**src/rtl/instr_fetch_queue.sv**
```systemverilog
// Fetch stage: issues ROM reads at the PC, tags each returned word with its address and
// buffers it in a show-ahead FIFO feeding the decoder; flushes on taken jumps.
module instr_fetch_queue #(
   parameter int unsigned IW    = 16,
   parameter int unsigned AW    = 8,
   parameter int unsigned DEPTH = 4
) (
   input  logic          clk,
   input  logic          rst,
   input  logic          stop,
   input  logic [AW-1:0] Addr,
   input  logic          pcWR,
   output logic [AW-1:0] mem_addr,
   output logic          mem_rd,
   input  logic [IW-1:0] mem_data,
   output logic          fetch_hold,
   output logic [IW-1:0] ir,
   output logic [AW-1:0] ir_pc,
   output logic          ir_valid,
   input  logic          ir_ready
);

   localparam int unsigned PW = (DEPTH > 1) ? $clog2(DEPTH) : 1;
   localparam int unsigned CW = PW + 1;
   localparam int unsigned SW = CW + 1;

   logic [CW-1:0] count, count_nxt;
   logic [PW-1:0] rptr, rptr_nxt;
   logic [PW-1:0] wptr, wptr_nxt;
   logic          infl, infl_nxt;
   logic [AW-1:0] infl_addr, infl_addr_nxt;

   logic [IW-1:0] data_q [DEPTH];
   logic [AW-1:0] tag_q  [DEPTH];

   logic push, pop, flush;

   // Occupancy counts the outstanding read so a returning word always has a slot.
   assign fetch_hold = (SW'(count) + SW'(infl)) >= SW'(DEPTH);
   assign mem_rd     = rst & ~stop & ~fetch_hold & ~pcWR;
   assign mem_addr   = Addr;

   assign ir_valid = (count != '0);
   assign ir       = ir_valid ? data_q[rptr] : '0;
   assign ir_pc    = ir_valid ? tag_q[rptr]  : '0;

   assign push  = infl;
   assign pop   = ir_valid & ir_ready & ~stop;
   assign flush = pcWR & ~stop;

   always_comb begin
      count_nxt     = count;
      rptr_nxt      = rptr;
      wptr_nxt      = wptr;
      infl_nxt      = mem_rd;
      infl_addr_nxt = infl_addr;

      if (mem_rd) begin
         infl_addr_nxt = Addr;
      end

      // A flush honours the same-cycle pop implicitly: everything is discarded anyway.
      if (flush) begin
         count_nxt = '0;
         rptr_nxt  = '0;
         wptr_nxt  = '0;
         infl_nxt  = 1'b0;
      end else begin
         if (push) begin
            wptr_nxt = wptr + PW'(1);
         end
         if (pop) begin
            rptr_nxt = rptr + PW'(1);
         end
         case ({push, pop})
            2'b10:   count_nxt = count + CW'(1);
            2'b01:   count_nxt = count - CW'(1);
            default: count_nxt = count;
         endcase
      end
   end

   always_ff @(posedge clk or negedge rst) begin
      if (!rst) begin
         count     <= '0;
         rptr      <= '0;
         wptr      <= '0;
         infl      <= 1'b0;
         infl_addr <= '0;
      end else begin
         count     <= count_nxt;
         rptr      <= rptr_nxt;
         wptr      <= wptr_nxt;
         infl      <= infl_nxt;
         infl_addr <= infl_addr_nxt;
      end
   end

   // Entry storage needs no reset; the head is masked by ir_valid.
   always_ff @(posedge clk) begin
      if (push && !flush) begin
         data_q[wptr] <= mem_data;
         tag_q[wptr]  <= infl_addr;
      end
   end

endmodule

```
**config.mk**
```make
export PLATFORM = asap7
export DESIGN_NAME = instr_fetch_queue
export DESIGN_NICKNAME = d
export VERILOG_FILES = /design/src/rtl/instr_fetch_queue.sv
export SDC_FILE = /design/constraint.sdc
export NUM_CORES = 1
export LEC_CHECK = 0
export BUFFER_PORTS_ARGS = -buffer_cell BUFx2_ASAP7_75t_R
export CORE_ASPECT_RATIO = 0.6
export CORE_MARGIN = 0.75
export CORE_UTILIZATION = 60
export CORNER = BC
export DETAILED_ROUTE_END_ITERATION = 10
export PLACE_DENSITY = 0.82
export SLEW_MARGIN = 15
export SYNTH_ARGS = -nofsm -noshare
export SYNTH_HDL_FRONTEND = slang
export SYNTH_SLANG_ARGS = --single-unit
```
**constraint.sdc**
```tcl
# times in ps, capacitances in fF
create_clock -name clk -period 368 [get_ports clk]
set_clock_uncertainty 15 [all_clocks]
set_input_delay 55.2 -clock clk [delete_from_list [all_inputs] [get_ports clk]]
set_output_delay 55.2 -clock clk [all_outputs]
set_load 0.5 [all_outputs]
```
==> results of run 1 <==
[cell type report]
cell class,count,area (um2),area share
inverters,74,3.251,0.03830
clock buffers,13,1.575,0.01855
clock inverters,3,0.2770,0.003263
well taps,64,1.866,0.02199
flip-flops and latches,112,34.06,0.4012
multi-input cells,369,37.30,0.4394
repair buffers,76,5.861,0.06905
tie cells,16,0.6998,0.008245
[layout by cell type, fill, tap and decap left out]
| master | n |
|---|---|
| INVx6 | 1 |
| BUFx4 | 9 |
| BUFx12 | 1 |
| BUFx3 | 2 |
| XNOR2x2 | 3 |
| AND2x2 | 3 |
| NOR2x1 | 7 |
| AO211x2 | 1 |
| AND5x2 | 1 |
| INVx3 | 1 |
| OR3x1 | 17 |
| AO21x1 | 48 |
| AO21x2 | 11 |
| INVx4 | 1 |
| AND2x4 | 2 |
| TIEHIx1 | 16 |
| INVx2 | 1 |
| OA21x2 | 52 |
| DFFHQNx1 | 96 |
| NAND2x2 | 3 |
| AND3x1 | 58 |
| INVx1 | 73 |
| AOI21x1 | 49 |
| OR2x2 | 2 |
| OR4x1 | 1 |
| BUFx8 | 2 |
| NAND3x1 | 1 |
| OR3x2 | 1 |
| BUFx2 | 71 |
| AND4x1 | 2 |
| OA211x2 | 51 |
| BUFx6f | 4 |
| NAND2x1 | 52 |
| AND5x1 | 1 |
| DFFASRHQNx1 | 16 |
| OAI21x1 | 1 |
| XOR2x2 | 1 |
| NOR2x2 | 1 |
[through the flow]
stage	hold WS (ps)	cells	cell area, um2	setup slack, ps	power, mW
final	2.298	727	84.88	34.91	1.674
after global routing	0.1143	727	84.88	28.92	1.725
after CTS	0.2796	721	84.45	39.90	1.671
after detailed placement	21.35	704	82.52	96.02	1.422
after global placement	20.94	704	82.52	100.1	1.410
after floorplan	20.17	629	80.70	151.2	1.309
[worst reg2reg max path, stage by stage (launching register included)]
cell,delay (ps)
DFFASRHQNx1,70
INVx2,15
OA211x2,60
NAND2x2,81
OA21x2,32
[kinds of logic after synthesis]
group,share of synthesized area
DFF,0.4255
other,0.0005464
AOI/OAI and AO/OA,0.2829
xor gates and xnor gates,0.008015
and+or+nand+nor,0.1750
buffers and inverters,0.1080
[worst max-delay path by stage]
| stage | depth (start not counted) | end | slack [ps] |
|---|---|---|---|
| floorplan | 5 | ir[10] | 151 |
| global placement | 4 | data_q[2][3] | 100 |
| detailed placement | 5 | ir[0] | 96 |
| CTS | 5 | ir[0] | 40 |
| global route | 5 | ir[4] | 29 |
| finish | 5 | ir[4] | 35 |
[flip-flops by register name, summed over array words and instances, names as in the netlist]
signal and flops:
rptr 2, wptr 2, count 3, data_q 64
infl_addr 8, tag_q 32, infl 1
[power groups by stage]
| stage | logic [mW] | clock network (mW) | registers (mW) |
|---|---|---|---|
| 5_1_grt | 0.674 | 0.278 | 0.773 |
| 3_3_place_gp | 0.628 | 0 | 0.782 |
| 6_report | 0.643 | 0.266 | 0.765 |
| 2_1_floorplan | 0.550 | 0 | 0.758 |
| 4_1_cts | 0.641 | 0.265 | 0.765 |
| 3_5_place_dp | 0.639 | 0 | 0.784 |
[metal layers]
metal | wire (um) | part of all wire | vias up | track usage
M4 | 173 | 0.11 | 54 | 0.02940
M7 | 0 | 0 | - | 0
M5 | 34 | 0.022 | 0 | 0.02173
M1 | - | - | 2138 | -
M2 | 609 | 0.40 | 3043 | 0.2743
M6 | 0 | 0 | 0 | 0
M3 | 705 | 0.46 | 388 | 0.2025
[repair_timing]
action / CTS / global route
endpoints found under the hold margin: 16 / 6
setup endpoints to repair: 0 / 0
hold buffers: 1 / 6
==> flow_summary_export.csv, run 1 <==
group,metric,value,unit
power_and_ir_drop,vdd_drop_max,5.374,mV
timing,tightestPinTransition,185.0,ps
setup_path,crit_chain,"BUFx3 > NAND2x1 > OA211x2 > OA21x2 > BUFx2",
setup_path,timing.rr.start,"infl",
setup_path,r2r-end,"data_q[2][3]",
logic_synthesis,synthTopCellsByCount,"96 x DFFHQNx1, 73 x INVx1, 58 x AND3x1",
global_routing,first_global_vias,5083,
clock_network,insertion_delay,50,ps
setup_path,crit_arrival,263,ps
power_and_ir_drop,p_seq_frac,0.457,
logic_synthesis,synth_area_leaders,"DFFHQNx1 35%, DFFASRHQNx1 7.6%, OA211x2 7.4%, AOI21x1 7.1%, OA21x2 6.6%",
logic_synthesis,yosysWarnings,1,
logic_synthesis,synth-seq-cells,112,
timing,final.period_utilization,0.9051,
die,num_rows,32,
power_and_ir_drop,clkPwrFrac,0.159,
setup_path,slowest_stage,"DFFASRHQNx1",
setup_path,startpoint,"rptr[0]",
placement,port_buffers,63,
finish,area_growth_syn_to_layout,6.048,%
min_path,holdCritPathClass,"in -> reg",
placement,dp_hpwl,949.4,um
global_routing,grt_max_degree,77,
timing,max_freq,3.002,GHz
setup_path,cp.required,298,ps
logic_synthesis,synth_top_area_frac,0.3497,
timing,layout_min_cycle_time,333.1,ps
finish,fin_util,0.6592,
placement,gp_congestion,0.5248,
routing,wl,1.522,mm
setup_path,critical_path_buf_inv_count,2,
routing,via_per_inst,7.735,
die,die_y,10.45,um
logic_synthesis,netlist_instances,614,
setup_path,crit_fanout,32,
power_and_ir_drop,p_switching,0.5465,mW
setup_path,rr_worst_depth,4,
clock_network,postCtsSetupRepairBufs,0,
logic_synthesis,async_flop_share,0.1429,
global_routing,overflow,0,
clock_network,cts_tree,"done",
die,core_area,128.8,um2
clock_network,htree_num_levels,3,
min_path,min_to,"infl_addr[6]",
finish,antennaDiodeCount,0,
routing,ant_nets,0,
setup_path,critPathKind,"reg -> out",
timing,rsz0062_at_grt,"false",
min_path,hold_path_depth,2,
logic_synthesis,ys_types,34,
power_and_ir_drop,p_leak,51.67,nW
power_and_ir_drop,power_density,19730,nW/um2
logic_synthesis,post-synth-top-count-cell,"DFFHQNx1",
routing,vias,5623,
timing,slew_viol_final,0,
finish,fin_nets,687,
timing,relSlewSlack,0.4220,
setup_path,end_kind,"output port",
die,die_area,171.4,um2
die,die_width,16.41,um
die,io_pins,64,
clock_network,root_buffer,"BUFx4",
power_and_ir_drop,switching_share,0.3264,
logic_synthesis,synth_area,80.04,um2
logic_synthesis,synthFlopType,"DFFHQNx1",
setup_path,critPathMaxStageDelay,85,ps
outcome,status,"complete, no violations",
routing,drtIter0Drc,141,
setup_path,cpLargestDelayFamily,"flip-flops",
clock_network,numCtsBuffers,9,
logic_synthesis,synth_area_per_cell,0.1304,um2
global_routing,grtUsageTotal,0.1081,
timing,final-hold-violation-count,0,
global_routing,grt_pass1_wl,2.413,mm
clock_network,clock-sinks,112,
clock_network,clockBufferDepth,2,
logic_synthesis,synth_top_area_cell,"DFFHQNx1",
logic_synthesis,ys_seq_area_frac,0.4255,
routing,routedWlPerCell,2.094,um
flow_run,drv_cap,0,
min_path,hold_start,"Addr[6]",
power_and_ir_drop,p_int,1.128,mW
routing,drc,0,
clock_network,clkTransAtPathRegs,23,ps
power_and_ir_drop,comb_power_share,0.384,
finish,drive_gt1_frac,0.3394,
finish,num-fill-cells,684,
timing,setup_viol_count_final,0,
setup_path,crit_path_start_kind,"register",
clock_network,ctsResizeCount,0,
routing,drt_first_pass_iters,4,
timing,fin_setup_tns,0,ps
setup_path,r2r_setup_slack,89,ps
die,start_util,0.6216,
Power figures use the tool's default switching activity.
==> run 2: changes to the inputs <==
--- a/config.mk
+++ b/config.mk
@@ -7,10 +7,11 @@
 export LEC_CHECK = 0
 export BUFFER_PORTS_ARGS = -buffer_cell BUFx2_ASAP7_75t_R
 export CORE_ASPECT_RATIO = 0.6
-export CORE_MARGIN = 0.75
+export CORE_MARGIN = 1
 export CORE_UTILIZATION = 60
 export CORNER = BC
 export DETAILED_ROUTE_END_ITERATION = 10
+export GPL_ROUTABILITY_DRIVEN = 0
 export PLACE_DENSITY = 0.82
 export SLEW_MARGIN = 15
 export SYNTH_ARGS = -nofsm -noshare
==> run 2 against run 1 <==
Net effect: global-route usage is 0.95 points lower; highest routed layer unchanged; sequential power is 2% lower; worst setup slack better by 18 ps; combinational power is 0.9% higher.
==> flow_summary_export.csv, run 2 (synthesis gave the netlist of run 1 again) <==
group,metric,value,unit
timing,setup_viol_count_final,0,
flow_run,drv_cap,0,
die,die_y,10.95,um
clock_network,clockBufferDepth,2,
routing,drt_first_pass_iters,4,
min_path,min_to,"infl_addr[7]",
setup_path,cp.depth,3,
die,core_area,128.3,um2
min_path,hold_path_depth,2,
clock_network,htree_num_levels,3,
finish,num-fill-cells,665,
setup_path,critical_path_buf_inv_count,1,
die,start_util,0.6239,
die,io_pins,64,
setup_path,cpLargestDelayFamily,"simple AND/OR/NAND/NOR gates",
setup_path,startpoint,"count[2]",
routing,drtIter0Drc,131,
finish,layout_commonest_cell,"DFFHQNx1",
die,die_area,185.1,um2
setup_path,timing.rr.start,"infl",
routing,routedWlPerCell,2.074,um
clock_network,clock-sinks,112,
setup_path,crit_path_start_kind,"register",
setup_path,end_kind,"output port",
clock_network,numCtsBuffers,9,
global_routing,overflow,0,
setup_path,r2r_setup_slack,101,ps
power_and_ir_drop,vdd_drop_max,5.637,mV
clock_network,cts_tree,"done",
timing,relSlewSlack,0.4803,
die,die_width,16.91,um
min_path,hold_start,"Addr[7]",
power_and_ir_drop,power_density,20410,nW/um2
setup_path,critPathKind,"reg -> out",
timing,fin_setup_tns,0,ps
finish,layout_common_cells,"96 x DFFHQNx1, 73 x INVx1, 65 x BUFx2",
finish,area_growth_syn_to_layout,6.230,%
setup_path,crit_fanout,26,
setup_path,crit_arrival,245,ps
placement,dpl.cell_count,703,
timing,final.period_utilization,0.8562,
global_routing,grt_pass1_wl,2.395,mm
global_routing,first_global_vias,5069,
finish,final_cells,721,
timing,slew_viol_final,0,
timing,tightestPinTransition,166.3,ps
routing,drc,0,
setup_path,rr_worst_depth,4,
min_path,holdCritPathClass,"in -> reg",
finish,drive_gt1_frac,0.3333,
clock_network,root_buffer,"BUFx4",
die,num_rows,32,
routing,wl,1.495,mm
placement,port_buffers,63,
global_routing,grtUsageTotal,0.09858,
clock_network,insertion_delay,49,ps
timing,layout_min_cycle_time,315.1,ps
global_routing,grt_max_degree,77,
clock_network,clkTransAtPathRegs,23,ps
clock_network,ctsResizeCount,0,
timing,max_freq,3.174,GHz
finish,top_register,"data_q",
setup_path,cp.required,298,ps
setup_path,crit_chain,"NAND3x1 > OA21x2 > BUFx2",
finish,antennaDiodeCount,0,
clock_network,postCtsSetupRepairBufs,0,
setup_path,r2r-end,"data_q[1][8]",
timing,rsz0062_at_grt,"false",
timing,final-hold-violation-count,0,
finish,top_regs,"data_q: 64 flops, tag_q: 32 flops, infl_addr: 8 flops",
power_and_ir_drop,p_leak,51.92,nW
routing,ant_nets,0,
routing,vias,5539,
routing,via_per_inst,7.682,
outcome,status,"complete, no violations",
setup_path,slowest_stage,"NAND3x1",
finish,largest_register_ffs,64,
placement,dp_hpwl,955,um
setup_path,critPathMaxStageDelay,79,ps
finish,fin_nets,681,
-- run 2: cell count changes in the layout (fill, tap and decap cells not counted), sizes merged --
| cell | delta |
|---|---|
| INV | -2 |
| BUF | -4 |
-- run 2: final cells by class --
class                           count  area, um2  share of cell area
Tie cell                           16     0.6998            0.008230
Inverter                           74      3.251             0.03824
Sequential cell                   112      34.06              0.4005
Multi-Input combinational cell    369      37.30              0.4386
Clock buffer                       15      2.493             0.02932
Clock inverter                      1    0.07290           0.0008573
Timing Repair Buffer               70      5.293             0.06224
Tap cell                           64      1.866             0.02195
-- run 2: through the flow --
| step | setup WS, ps | hold WS [ps] | power (mW) | cell area, um2 | utilization |
|---|---|---|---|---|---|
| 6_report | 52.93 | 1.480 | 1.736 | 85.03 | 0.6627 |
| 5_1_grt | 39.65 | 0.2515 | 1.785 | 85.03 | 0.6627 |
| 4_1_cts | 51.30 | 0.9009 | 1.736 | 84.96 | 0.6622 |
| 3_5_place_dp | 107.9 | 21.28 | 1.417 | 82.32 | 0.6416 |
| 3_3_place_gp | 111.5 | 20.95 | 1.407 | 82.32 | 0.6416 |
| 2_1_floorplan | 151.2 | 20.17 | 1.309 | 80.70 | - |
-- run 2: power by group --
part	leakage, nW	switching (mW)	internal, mW
combinational	33.3	0.291	0.358
clock	2.28	0.152	0.182
sequential	16.4	0.0952	0.658
-- run 2: timing repair --
item | 4_1_cts | 5_1_grt
endpoints found under the hold margin | 16 | 1
hold buffers | 1 | 1
endpoints found under the setup margin | 0 | 0
-- run 2: worst max-delay path by stage --
stage / end
global placement: ir[11]
CTS: ir[11]
global route: ir[11]
detailed placement: ir[11]
finish: ir[10]
floorplan: ir[10]
-- run 2: metal layers --
metal  vias up  routed length, um  part of all wire  track usage
M6           0                  0                 0            0
M4          50                181              0.12      0.02793
M7           -                  0                 0            0
M3         382                699              0.47       0.1870
M2        2981                579              0.39       0.2472
M1        2126                  -                 -            -
M5           0                 34             0.023      0.01952
==> run 3: changes to the inputs <==
--- a/config.mk
+++ b/config.mk
@@ -6,13 +6,15 @@
 export NUM_CORES = 1
 export LEC_CHECK = 0
 export BUFFER_PORTS_ARGS = -buffer_cell BUFx2_ASAP7_75t_R
+export CELL_PAD_IN_SITES_DETAIL_PLACEMENT = 0
+export CELL_PAD_IN_SITES_GLOBAL_PLACEMENT = 1
 export CORE_ASPECT_RATIO = 0.6
 export CORE_MARGIN = 1
-export CORE_UTILIZATION = 60
+export CORE_UTILIZATION = 51
 export CORNER = BC
 export DETAILED_ROUTE_END_ITERATION = 10
 export GPL_ROUTABILITY_DRIVEN = 0
-export PLACE_DENSITY = 0.82
+export PLACE_DENSITY = 0.86
 export SLEW_MARGIN = 15
 export SYNTH_ARGS = -nofsm -noshare
 export SYNTH_HDL_FRONTEND = slang
==> run 3 against run 2 <==
Net effect: core utilization decreased by 11 points; final cell count rose by 1.5%; first-iteration DRC count decreased by 28%; combinational power is 0.6% lower; non-clock buffer count increased by 5; count of clock-buffer cells in the layout shrank 2; highest routed layer unchanged.
==> flow_summary_export.csv, run 3 (synthesis gave the netlist of run 1 again) <==
group,metric,value,unit
routing,wl,1.523,mm
setup_path,crit_fanout,26,
routing,via_per_inst,7.586,
placement,port_buffers,63,
global_routing,grt_max_degree,51,
timing,final.period_utilization,0.8652,
routing,dr.max_layer_used,"M5",
timing,max_freq,3.141,GHz
setup_path,cp.depth,3,
setup_path,r2r-end,"data_q[2][3]",
placement,dpl.cell_count,711,
finish,layout_commonest_cell,"DFFHQNx1",
routing,vias,5553,
setup_path,end_kind,"output port",
clock_network,postCtsSetupRepairBufs,0,
power_and_ir_drop,vdd_drop_max,6.190,mV
timing,fin_setup_tns,0,ps
setup_path,critPathMaxStageDelay,82,ps
global_routing,first_global_vias,5062,
routing,route.m4.wl,145,um
timing,layout_min_cycle_time,318.4,ps
finish,largest_register_ffs,64,
routing,drtIter0Drc,94,
die,start_util,0.5246,
clock_network,clkTransAtPathRegs,24,ps
clock_network,clockBufferDepth,2,
setup_path,rr_worst_depth,4,
timing,setup_viol_count_final,0,
global_routing,overflow,0,
global_routing,grt_pass1_wl,2.429,mm
timing,worst_slack,49.60,ps
clock_network,root_buffer,"BUFx4",
setup_path,cp.required,298,ps
clock_network,numCtsBuffers,9,
finish,antennaDiodeCount,0,
placement,place_ws,99.36,ps
setup_path,slowest_stage,"NAND3x1",
setup_path,crit_chain,"NAND3x1 > OA21x2 > BUFx2",
clock_network,cts_tree,"done",
routing,routedWlPerCell,2.081,um
min_path,min_to,"infl_addr[4]",
clock_network,htree_num_levels,3,
routing,drt_first_pass_iters,4,
clock_network,insertion_delay,50,ps
timing,rsz0062_at_grt,"false",
finish,top_regs,"data_q: 64 flops, tag_q: 32 flops, infl_addr: 8 flops",
min_path,hold_path_depth,2,
die,die_area,212.7,um2
power_and_ir_drop,power,1.664,mW
die,core_area,152.6,um2
min_path,holdCritPathClass,"in -> reg",
die,num_rows,35,
setup_path,critical_path_buf_inv_count,1,
routing,ant_nets,0,
finish,fin_util,0.5573,
finish,area_growth_syn_to_layout,6.230,%
finish,drive_gt1_frac,0.3384,
setup_path,cpLargestDelayFamily,"simple AND/OR/NAND/NOR gates",
timing,slew_viol_final,0,
outcome,status,"complete, no violations",
setup_path,crit_path_start_kind,"register",
die,io_pins,64,
finish,layout_common_cells,"96 x DFFHQNx1, 73 x INVx1, 70 x BUFx2",
routing,drc,0,
clock_network,clock-sinks,112,
global_routing,grtUsageTotal,0.08789,
placement,dp_hpwl,987.6,um
setup_path,r2r_setup_slack,91,ps
timing,final-hold-violation-count,0,
timing,tightestPinTransition,157.6,ps
finish,num-fill-cells,833,
finish,top_register,"data_q",
setup_path,critPathKind,"reg -> out",
power_and_ir_drop,p_leak,51.42,nW
timing,relSlewSlack,0.5074,
setup_path,timing.rr.start,"infl",
routing,wl_m3,685,um
setup_path,crit_arrival,248,ps
power_and_ir_drop,power_density,19560,nW/um2
finish,fin_nets,686,
die,die_width,18.17,um
routing,drt-m2-wl,655,um
die,die_y,11.70,um
min_path,hold_start,"Addr[4]",
finish,final_cells,732,
flow_run,drv_cap,0,
-- run 3: metal layers --
| metal | global-route usage | up-vias |
|---|---|---|
| M7 | 0 | - |
| M1 | - | 2136 |
| M5 | 0.01791 | 0 |
| M6 | 0 | 0 |
| M4 | 0.02731 | 47 |
| M3 | 0.1630 | 303 |
| M2 | 0.2230 | 3067 |
-- run 3: worst register-to-register path, stage by stage (launching register included) --
cell and delay [ps]:
DFFASRHQNx1 69, INVx2 14, OA211x2 61, NAND2x2 78
OA21x2 33
-- run 3: worst max-delay path by stage --
| stage | to | startpoint | slack (ps) |
|---|---|---|---|
| global route | ir[12] | count[2] | 38 |
| CTS | ir[14] | count[2] | 48 |
| global placement | data_q[2][3] | infl | 102 |
| detailed placement | data_q[2][3] | infl | 99 |
| floorplan | ir[10] | rptr[0] | 151 |
| finish | ir[14] | count[0] | 50 |
-- run 3: final cells by class --
type | count | area (um2) | share of cell area
Timing Repair Buffer | 75 | 5.686 | 0.06687
Tap cell | 70 | 2.041 | 0.02401
Clock inverter | 3 | 0.4666 | 0.005487
Inverter | 74 | 3.251 | 0.03824
Multi-Input combinational cell | 369 | 37.30 | 0.4386
Sequential cell | 112 | 34.06 | 0.4005
Tie cell | 16 | 0.6998 | 0.008230
Clock buffer | 13 | 1.531 | 0.01800
-- run 3: timing repair --
action,CTS,global route
resized for setup,0,0
hold endpoints to repair,16,4
hold buffers,1,4
-- run 3: metrics by stage --
stage | hold slack [ps] | cell area, um2
2_1_floorplan | 20.17 | 80.70
3_3_place_gp | 21.08 | 82.67
3_5_place_dp | 21.46 | 82.67
4_1_cts | 0.3520 | 84.74
5_1_grt | 0.1035 | 85.03
6_report | 1.090 | 85.03
-- run 3: report_power, final --
| part | total (mW) | internal [mW] | switching (mW) |
|---|---|---|---|
| Sequential | 0.756 | 0.658 | 0.0986 |
| Combinational | 0.645 | 0.358 | 0.287 |
| Clock | 0.262 | 0.108 | 0.154 |
